### config.mk
export PLATFORM = asap7
export DESIGN_NAME = risc_toy_sysctl
export DESIGN_NICKNAME = d
export VERILOG_FILES = /design/src/rtl/risc_toy_sysctl.sv
export SDC_FILE = /design/constraint.sdc
export NUM_CORES = 1
export LEC_CHECK = 0
export ABC_AREA = 1
export BUFFER_PORTS_ARGS = -buffer_cell BUFx3_ASAP7_75t_R
export CAP_MARGIN = 10
export CELL_PAD_IN_SITES_DETAIL_PLACEMENT = 0
export CELL_PAD_IN_SITES_GLOBAL_PLACEMENT = 1
export CORE_ASPECT_RATIO = 0.7
export CORE_MARGIN = 2
export CORE_UTILIZATION = 42
export CORNER = BC
export DETAILED_ROUTE_END_ITERATION = 10
export PLACE_DENSITY_LB_ADDON = 0.2
export REMOVE_ABC_BUFFERS = 1
export SYNTH_ARGS = -nofsm -noshare
export SYNTH_HDL_FRONTEND = slang
export SYNTH_SLANG_ARGS = --single-unit
### constraint.sdc
# times in ps, capacitances in fF
create_clock -name clk -period 240 [get_ports clk]
set_input_delay 0 -clock clk [delete_from_list [all_inputs] [get_ports clk]]
set_output_delay 0 -clock clk [all_outputs]
set_load 10 [all_outputs]
### src/rtl/risc_toy_sysctl.sv
// risc_toy_sysctl
// System-control responder on the RISC_TOY_CORE data-memory bus. A running
// program uses a small MMIO window to report its exit status, write console
// bytes, and read a free-running 64-bit cycle counter. An optional watchdog
// halts the run if the program never reports.
//
// Ports:
//   clk, rst_n               clock, synchronous active-low reset
//   bus_req/we/addr/wdata    single-cycle bus access, always accepted
//   bus_hit                  combinational: request falls inside the window
//   bus_rvalid/bus_rdata     read response, one cycle after a read hit
//   con_valid/data/ready     console byte FIFO output (valid/ready pop)
//   halted/pass/fail         run status, sticky until reset
//   timeout/exit_code        watchdog indication and latched exit code
module risc_toy_sysctl #(
   parameter int                ADDR_W     = 32,
   parameter int                XLEN       = 32,
   parameter logic [ADDR_W-1:0] BASE_ADDR  = ADDR_W'(32'hFFFF_0000),
   parameter int                FIFO_DEPTH = 8,
   parameter logic [63:0]       TIMEOUT    = 64'd0
) (
   input  logic              clk,
   input  logic              rst_n,
   input  logic              bus_req,
   input  logic              bus_we,
   input  logic [ADDR_W-1:0] bus_addr,
   input  logic [XLEN-1:0]   bus_wdata,
   output logic              bus_hit,
   output logic              bus_rvalid,
   output logic [XLEN-1:0]   bus_rdata,
   output logic              con_valid,
   output logic [7:0]        con_data,
   input  logic              con_ready,
   output logic              halted,
   output logic              pass,
   output logic              fail,
   output logic              timeout,
   output logic [XLEN-2:0]   exit_code
);

   localparam int PTR_W = $clog2(FIFO_DEPTH);
   localparam int CNT_W = PTR_W + 1;

   localparam logic [0:0] ST_RUN    = 1'b0;
   localparam logic [0:0] ST_HALTED = 1'b1;

   logic [0:0]       state_q, state_d;
   logic [63:0]      cnt_q, cnt_d;
   logic [31:0]      hi_shadow_q, hi_shadow_d;
   logic             rvalid_q, rvalid_d;
   logic [XLEN-1:0]  rdata_q, rdata_d;
   logic [PTR_W-1:0] wr_ptr_q, wr_ptr_d;
   logic [PTR_W-1:0] rd_ptr_q, rd_ptr_d;
   logic [CNT_W-1:0] count_q, count_d;
   logic             overflow_q, overflow_d;
   logic             timeout_q, timeout_d;
   logic [XLEN-2:0]  exit_q, exit_d;
   logic [7:0]       mem_q [FIFO_DEPTH];

   logic [ADDR_W-1:0] offset;
   logic [2:0]        reg_sel;
   logic              run;
   logic              tohost_exit;
   logic              wdog_fire;
   logic              push_req;
   logic              push;
   logic              pop;
   logic              full;
   logic [XLEN-1:0]   status;

   // An address below the base wraps to a huge offset, so one unsigned
   // compare covers both ends of the window.
   assign offset  = bus_addr - BASE_ADDR;
   assign reg_sel = offset[4:2];
   assign bus_hit = bus_req && (offset < ADDR_W'(20));
   assign run     = (state_q == ST_RUN);

   assign con_valid = (count_q != '0);
   assign con_data  = con_valid ? mem_q[rd_ptr_q] : 8'h00;

   always_comb begin
      status     = '0;
      status[16] = overflow_q;
      status[15:8] = 8'(count_q);
      status[2]  = timeout_q;
      status[1]  = (state_q == ST_HALTED);
      status[0]  = con_valid;
   end

   // Next-state logic: bus decode, FIFO bookkeeping, counter and halt control.
   // A pop in the same cycle frees a slot, so a push into a full FIFO is only
   // dropped when nothing is leaving.
   always_comb begin
      state_d     = state_q;
      cnt_d       = cnt_q;
      hi_shadow_d = hi_shadow_q;
      rvalid_d    = 1'b0;
      rdata_d     = '0;
      wr_ptr_d    = wr_ptr_q;
      rd_ptr_d    = rd_ptr_q;
      count_d     = count_q;
      overflow_d  = overflow_q;
      timeout_d   = timeout_q;
      exit_d      = exit_q;

      tohost_exit = bus_hit && bus_we && (reg_sel == 3'd0) && bus_wdata[0] && run;
      wdog_fire   = (TIMEOUT != 64'd0) && run && (cnt_q == TIMEOUT - 64'd1);
      push_req    = bus_hit && bus_we && (reg_sel == 3'd1) && run;
      pop         = con_valid && con_ready;
      full        = (count_q == CNT_W'(FIFO_DEPTH));
      push        = push_req && (!full || pop);

      if (push_req && !push) begin
         overflow_d = 1'b1;
      end
      if (push) begin
         wr_ptr_d = wr_ptr_q + 1'b1;
      end
      if (pop) begin
         rd_ptr_d = rd_ptr_q + 1'b1;
      end
      count_d = count_q + CNT_W'(push) - CNT_W'(pop);

      if (run) begin
         cnt_d = cnt_q + 64'd1;
      end

      // The program's own exit report takes priority over the watchdog.
      if (tohost_exit) begin
         state_d   = ST_HALTED;
         exit_d    = bus_wdata[XLEN-1:1];
         timeout_d = 1'b0;
      end else if (wdog_fire) begin
         state_d   = ST_HALTED;
         exit_d    = '1;
         timeout_d = 1'b1;
      end

      // Reading the low word freezes the high word so a later HI read is
      // consistent with it even if the counter carries in between.
      if (bus_hit && !bus_we) begin
         rvalid_d = 1'b1;
         case (reg_sel)
            3'd2: rdata_d = status;
            3'd3: begin
               rdata_d     = XLEN'(cnt_q[31:0]);
               hi_shadow_d = cnt_q[63:32];
            end
            3'd4:    rdata_d = XLEN'(hi_shadow_q);
            default: rdata_d = '0;
         endcase
      end
   end

   always_ff @(posedge clk) begin
      if (!rst_n) begin
         state_q     <= ST_RUN;
         cnt_q       <= '0;
         hi_shadow_q <= '0;
         rvalid_q    <= 1'b0;
         rdata_q     <= '0;
         wr_ptr_q    <= '0;
         rd_ptr_q    <= '0;
         count_q     <= '0;
         overflow_q  <= 1'b0;
         timeout_q   <= 1'b0;
         exit_q      <= '0;
      end else begin
         state_q     <= state_d;
         cnt_q       <= cnt_d;
         hi_shadow_q <= hi_shadow_d;
         rvalid_q    <= rvalid_d;
         rdata_q     <= rdata_d;
         wr_ptr_q    <= wr_ptr_d;
         rd_ptr_q    <= rd_ptr_d;
         count_q     <= count_d;
         overflow_q  <= overflow_d;
         timeout_q   <= timeout_d;
         exit_q      <= exit_d;
      end
   end

   // FIFO storage needs no reset: occupancy is tracked by the pointers and
   // count, and con_data is masked while the FIFO is empty.
   always_ff @(posedge clk) begin
      if (push) begin
         mem_q[wr_ptr_q] <= bus_wdata[7:0];
      end
   end

   assign bus_rvalid = rvalid_q;
   assign bus_rdata  = rdata_q;
   assign halted     = (state_q == ST_HALTED);
   assign timeout    = timeout_q;
   assign exit_code  = exit_q;
   assign pass       = halted && (exit_q == '0) && !timeout_q;
   assign fail       = halted && !pass;

`ifdef SIM
   always @(posedge clk) begin
      if (rst_n && bus_hit) begin
         assert (bus_addr[1:0] == 2'b00)
            else $error("risc_toy_sysctl: misaligned access to 0x%08h", bus_addr);
      end
      if (rst_n && con_valid) begin
         assert (!$isunknown(con_ready))
            else $error("risc_toy_sysctl: con_ready is unknown while con_valid");
      end
   end
`endif

endmodule

==> qor.yml, run 1 <==
status: "finished, violations left"
violations: "negative setup slack"
path_buf_inv: 2
max-cap-violations: 0
peakVddDrop_uv: 9240
relSlewSlack_pct: 59.9
clock_latency_ps: 64
setup_slack_ps: -7.31
final_common_cell: "BUFx3"
crit_chain: "INVx2, AND3x1, AND3x1, AND3x1, BUFx3, AND4x1, AND4x2, XOR2x2, NAND2x1, AOI21x1"
grt_pass1_vias: 11900
area_growth_pct: 23.4
drt-initial-drc-count: 298
first_pass_iters: 3
grt_overflow_total: 0
synth_area_um2: 174
vias: 13100
hold_viol: 0
synthFlopType: "DFFHQNx1"
fp-row-count: 62
pin_count: 147
cts_buffers: 14
hold_slack_ps: 3.16
io_buffer_count: 143
grt_usage_pct: 8.00
synth.avg_cell_area_um2: 0.124
ctsLongestPathBuffers: 3
n_antenna_cell: 0
p_per_area_mw_per_mm2: 15900
cp.required_ps: 290
post-place-ws_ps: -16.8
critPathCaptureType: "flop"
finalSetupTns_ps: -14.0
die_y_um: 21.0
die_x_um: 28.3
initial_utilization_pct: 42.9
cp_slowest_cell: "DFFHQNx1"
slowest_delay_ps: 42
min_path_type: "in2reg"
ant_nets: 0
synthCells: 1402
fin_crit_sh_pct: 103
final_cell_mix: "BUFx3, DFFHQNx1, INVx1"
drc: 0
p_leak_nw: 150
cts_tree: "built"
crit_path_max_fanout: 3
synth-seq-cells: 239
cts_root_buffer: "BUFx8"
tightest_slew_ps: 128
final-setup-viol-count: 6
core_area_um2: 406
path_clk_slew_ps: 16
synth.largest_area_cell: "DFFHQNx1"
place.gp.congestion: 0.566
crit_top_cell: "AND3x1"
yosys_warnings: 1
grt_first_pass_wirelength_um: 6210
synth_seq_area_share_pct: 40.0
synth-async-reset-ratio_pct: 0
synth_cell_types: 39
die_area_um2: 596
wl_per_cell_um: 2.13
drive_gt1_share_pct: 38.4
h-tree-depth: 1
layout.nets: 1836
crit_type: "reg2reg"
worstPathArrival_ps: 297
total_power_mw: 3.41
worstSetupStartpointType: "flop"
rsz0062_at_grt: "true"
cts_sinks: 239
period_needed_ps: 247
hpwl_um: 3000
crit_family: "simple AND/OR/NAND/NOR gates"
drv_slew: 0
clock.fmax_mhz: 4040
yosysTopAreaCellShare_pct: 40.0
finalWirelength_um: 4040
via_per_inst: 6.93
grt_max_degree: 62
finalClockSkew_ps: 6.04
yosys-top-cells-area: "DFFHQNx1, NOR2x1, AO21x1"
==> through the flow <==
stage	area, um^2	util, %	cells
3_3_place_gp	196	48.2	1710
5_1_grt	215	52.9	1896
4_1_cts	213	52.5	1892
3_5_place_dp	196	48.2	1710
2_1_floorplan	167	-	1318
6_report	215	52.9	1896
==> metal layers <==
metal | global-route usage (%) | wire length [um]
M6 | 0 | 0
M4 | 2.71 | 432
M2 | 21.8 | 1920
M5 | 1.17 | 99
M3 | 13.5 | 1590
M7 | 0 | 0
==> kinds of logic after synthesis <==
| logic type | count (synthesis) | synth area share, % |
|---|---|---|
| buffers and inverters | 301 | 9.40 |
| xor gates and xnor gates | 11 | 1.02 |
| and+or+nand+nor | 470 | 26.4 |
| DFF | 239 | 40.0 |
| AOI/OAI and AO/OA | 379 | 23.0 |
| adders and majority gates | 1 | 0.117 |
| other | 1 | 0.0251 |
==> cell type report <==
type                            instances  area, um^2
Inverter                              217        9.67
Timing Repair Buffer                  432        36.9
Fill cell                            2063         191
Tie cell                                1      0.0437
Multi-Input combinational cell        861        89.5
Clock inverter                          3       0.262
Clock buffer                           19        5.07
Sequential cell                       239        69.7
Tap cell                              124        3.62
==> registers in the layout, summed over array words and instances (netlist names), named ones only <==
register and cells:
hi_shadow_q 32, bus_rdata 32, wr_ptr_q 3, overflow_q 1
rd_ptr_q 3, mem_q 64, cnt_q 64, bus_rvalid 1
halted 1, exit_code 31, count_q 4
==> worst reg2reg max path: cells and delay by family, from the launching register on <==
family          cells  stage delay, ps
simple gates        6             131
buf+inv             2              24
xor+xnor            1              27
compound gates      1               9
flops               1              42
==> cell usage after synthesis (2+ instances only) <==
cell	count
OR4x1	8
NAND2x1	115
INVx1	213
NOR3x1	11
AO21x2	7
XNOR2x2	3
OA21x2	40
XOR2x2	7
DFFHQNx1	239
AND2x4	2
AND3x1	65
NAND3x1	9
AND4x1	21
BUFx2	63
AND2x2	24
NOR2x2	11
AOI22x1	7
BUFx3	16
NAND2x2	12
AOI21x1	49
AND5x1	15
AO21x1	156
OAI21x1	28
OR3x1	2
OA211x2	66
OR5x1	9
NOR2x1	161
INVx2	4
NAND3x2	3
BUFx6f	3
OA22x2	25
==> where the power goes <==
group / internal (mW) / leakage, nW / switching [mW]
logic: 0.298 / 108 / 0.442
clock network: 0.596 / 5.20 / 0.537
registers: 1.53 / 36.8 / 0.0140
==> final timing paths <==
| path | startpoint | endpoint | slack (ps) | cells past startpoint |
|---|---|---|---|---|
| worst max register to register | cnt_q[3] | cnt_q[47] | -7 | 10 |
| worst max-delay path | cnt_q[3] | cnt_q[47] | -7 | 10 |
| worst min register to register | hi_shadow_q[3] | bus_rdata[3] | 44 | 2 |
| worst min-delay path | rst_n | cnt_q[63] | 3 | 6 |
==> what timing repair did <==
action,4_1_cts,5_1_grt
endpoints found under the setup margin,16,27
hold buffers,155,0
setup buffers,5,4
pin swaps,10,16
resized for setup,11,18
hold endpoints to repair,151,0
cloned,0,0
(Power assumes the default switching activity.)
==> run 2, diff against run 1 <==
==> constraint.sdc (replaced) <==
# times in ps, capacitances in fF
create_clock -name clk -period 240 [get_ports clk]
set_input_delay 0 -clock clk [delete_from_list [all_inputs] [get_ports clk]]
set_output_delay 0 -clock clk [all_outputs]
set_load 0.5 [all_outputs]
==> qor.yml, run 2 (synthesis gave the netlist of run 1 again) <==
grt_pass1_vias: 11800  # -0.83%
die_y_um: 21.0  # unchanged
status: "finished, violations left"
cts_tree: "built"
hold_viol: 0  # unchanged
ant_nets: 0  # unchanged
max-cap-violations: 0  # unchanged
final_common_cell: "BUFx3"
final_cell_mix: "BUFx3, DFFHQNx1, INVx1"
setup_slack_ps: -8.95  # -1.64 ps
critPathCaptureType: "flop"
clock.fmax_mhz: 4020  # -0.66%
cp.required_ps: 290  # about the same
violations: "negative setup slack"
first_pass_iters: 4  # +1
gr-usage-m2_pct: 22.1  # +0.22 points
fp-row-count: 62  # unchanged
relSlewSlack_pct: 66.6  # +6.7 points
p_leak_nw: 151  # +0.42%
drv_slew: 0  # unchanged
multi_input_area_um2: 89.5  # about the same
min_path_type: "in2reg"
drt-initial-drc-count: 272  # -8.7%
layoutNonFillerInstCount: 1902  # +0.32%
grt_usage_pct: 8.04  # +0.041 points
vias: 13200  # +0.15%
h-tree-depth: 1  # unchanged
crit_type: "reg2reg"
clock_latency_ps: 66  # +2 ps
finalClockSkew_ps: 7.78  # +1.73 ps
finalWirelength_um: 4090  # +1.3%
ctsLongestPathBuffers: 3  # unchanged
drive_gt1_share_pct: 38.6  # +0.26 points
area_growth_pct: 23.9
die_area_um2: 596  # unchanged
fin_crit_sh_pct: 104  # +0.68 points
nFillCells: 2168  # +5.1%
finalSetupTns_ps: -21.2  # -7.19 ps
utilization_pct: 53.1  # +0.23 points
busiest_layer: "M2"
crit_path_max_fanout: 3  # unchanged
hpwl_um: 3010  # +0.40%
p_per_area_mw_per_mm2: 15100  # -5.2%
reg.largest.list: "cnt_q (64), mem_q (64)"
period_needed_ps: 249  # +1.64 ps
cts_sinks: 239  # unchanged
core_area_um2: 406  # unchanged
pin_count: 147  # unchanged
dp_cells: 1716  # +0.35%
seqCellArea_um2: 69.7  # about the same
n_antenna_cell: 0  # unchanged
place.gp.congestion: 0.568  # +0.30%
use_m3_pct: 13.9  # +0.39 points
path_clk_slew_ps: 18  # +2 ps
m4_usage_pct: 2.31  # -0.40 points
io_buffer_count: 143  # unchanged
rsz0062_at_grt: "true"
grt_first_pass_wirelength_um: 6260  # +0.76%
peakVddDrop_uv: 7820  # -15%
layout.nets: 1841  # +0.27%
tightest_slew_ps: 107  # -21.6 ps
worstPathArrival_ps: 299  # +2 ps
drc: 0  # unchanged
initial_utilization_pct: 42.9  # unchanged
die_x_um: 28.3  # unchanged
final-setup-viol-count: 6  # unchanged
via_per_inst: 6.91  # -0.16%
wl_per_cell_um: 2.15  # +0.97%
cts_root_buffer: "BUFx8"
cts_buffers: 14  # unchanged
worstSetupStartpointType: "flop"
grt_max_degree: 62  # unchanged
grt_overflow_total: 0  # unchanged
==> run 2: power breakdown <==
group | leakage (nW) | internal (mW) | switching (mW) | total, mW
combinational | 109 | 0.296 | 0.294 | 0.590
clock | 5.11 | 0.574 | 0.547 | 1.12
sequential | 36.7 | 1.53 | 0.0141 | 1.54
==> run 2: area by class of cell <==
type                       instances  share of cell area, %
clock buffer                      18                   2.24
clock inverter                     5                  0.399
inverter                         217                   4.47
multi-input combinational        861                   41.5
sequential                       239                   32.3
tap                              124                   1.68
tie                                1                 0.0203
timing repair buffer             437                   17.4
==> run 2: worst paths after layout <==
path                        start       endpoint  slack [ps]  depth (start not counted)
hold / removal      bus_wdata[22]  exit_code[21]           3                          6
setup / recovery         cnt_q[5]      cnt_q[45]          -9                         12
setup reg to reg         cnt_q[5]      cnt_q[45]          -9                         12
hold reg to reg   hi_shadow_q[23]  bus_rdata[23]          45                          2
==> run 2: critical path: stages, from the launching register on <==
cell	delay, ps
DFFHQNx1	39
INVx1	11
AND3x1	21
AND3x1	21
AND3x1	23
AND3x1	23
NAND2x1	10
NOR2x1	16
AND2x4	19
BUFx6f	12
XOR2x2	23
NAND2x1	8
AOI21x1	9
==> run 2: what timing repair did <==
action	in CTS	in global routing
setup buffers	4	3
hold buffers	156	0
resized for setup	14	12
hold endpoints to repair	157	0
pin swaps	15	23
cloned	0	0
setup endpoints to repair	18	22
==> run 2: per-layer routing <==
| metal | share of wire (%) | routed length (um) | vias to the layer above |
|---|---|---|---|
| M1 | - | - | 5338 |
| M2 | 48 | 1960 | 7042 |
| M3 | 40 | 1640 | 690 |
| M4 | 9.9 | 405 | 82 |
| M5 | 2.2 | 91 | 0 |
| M6 | 0 | 0 | 0 |
| M7 | 0 | 0 | - |
==> run 2: per-stage QoR <==
step | hold slack, ps | total power, mW | instance area, um^2 | worst slack, ps
floorplan | -1.25 | 1.93 | 167 | -156
global placement | 21.6 | 2.14 | 196 | -9.26
detailed placement | 21.7 | 2.14 | 196 | -13.7
CTS | 0.636 | 3.27 | 215 | -7.77
global route | 0.0227 | 3.34 | 216 | -18.0
finish | 2.68 | 3.25 | 216 | -8.95
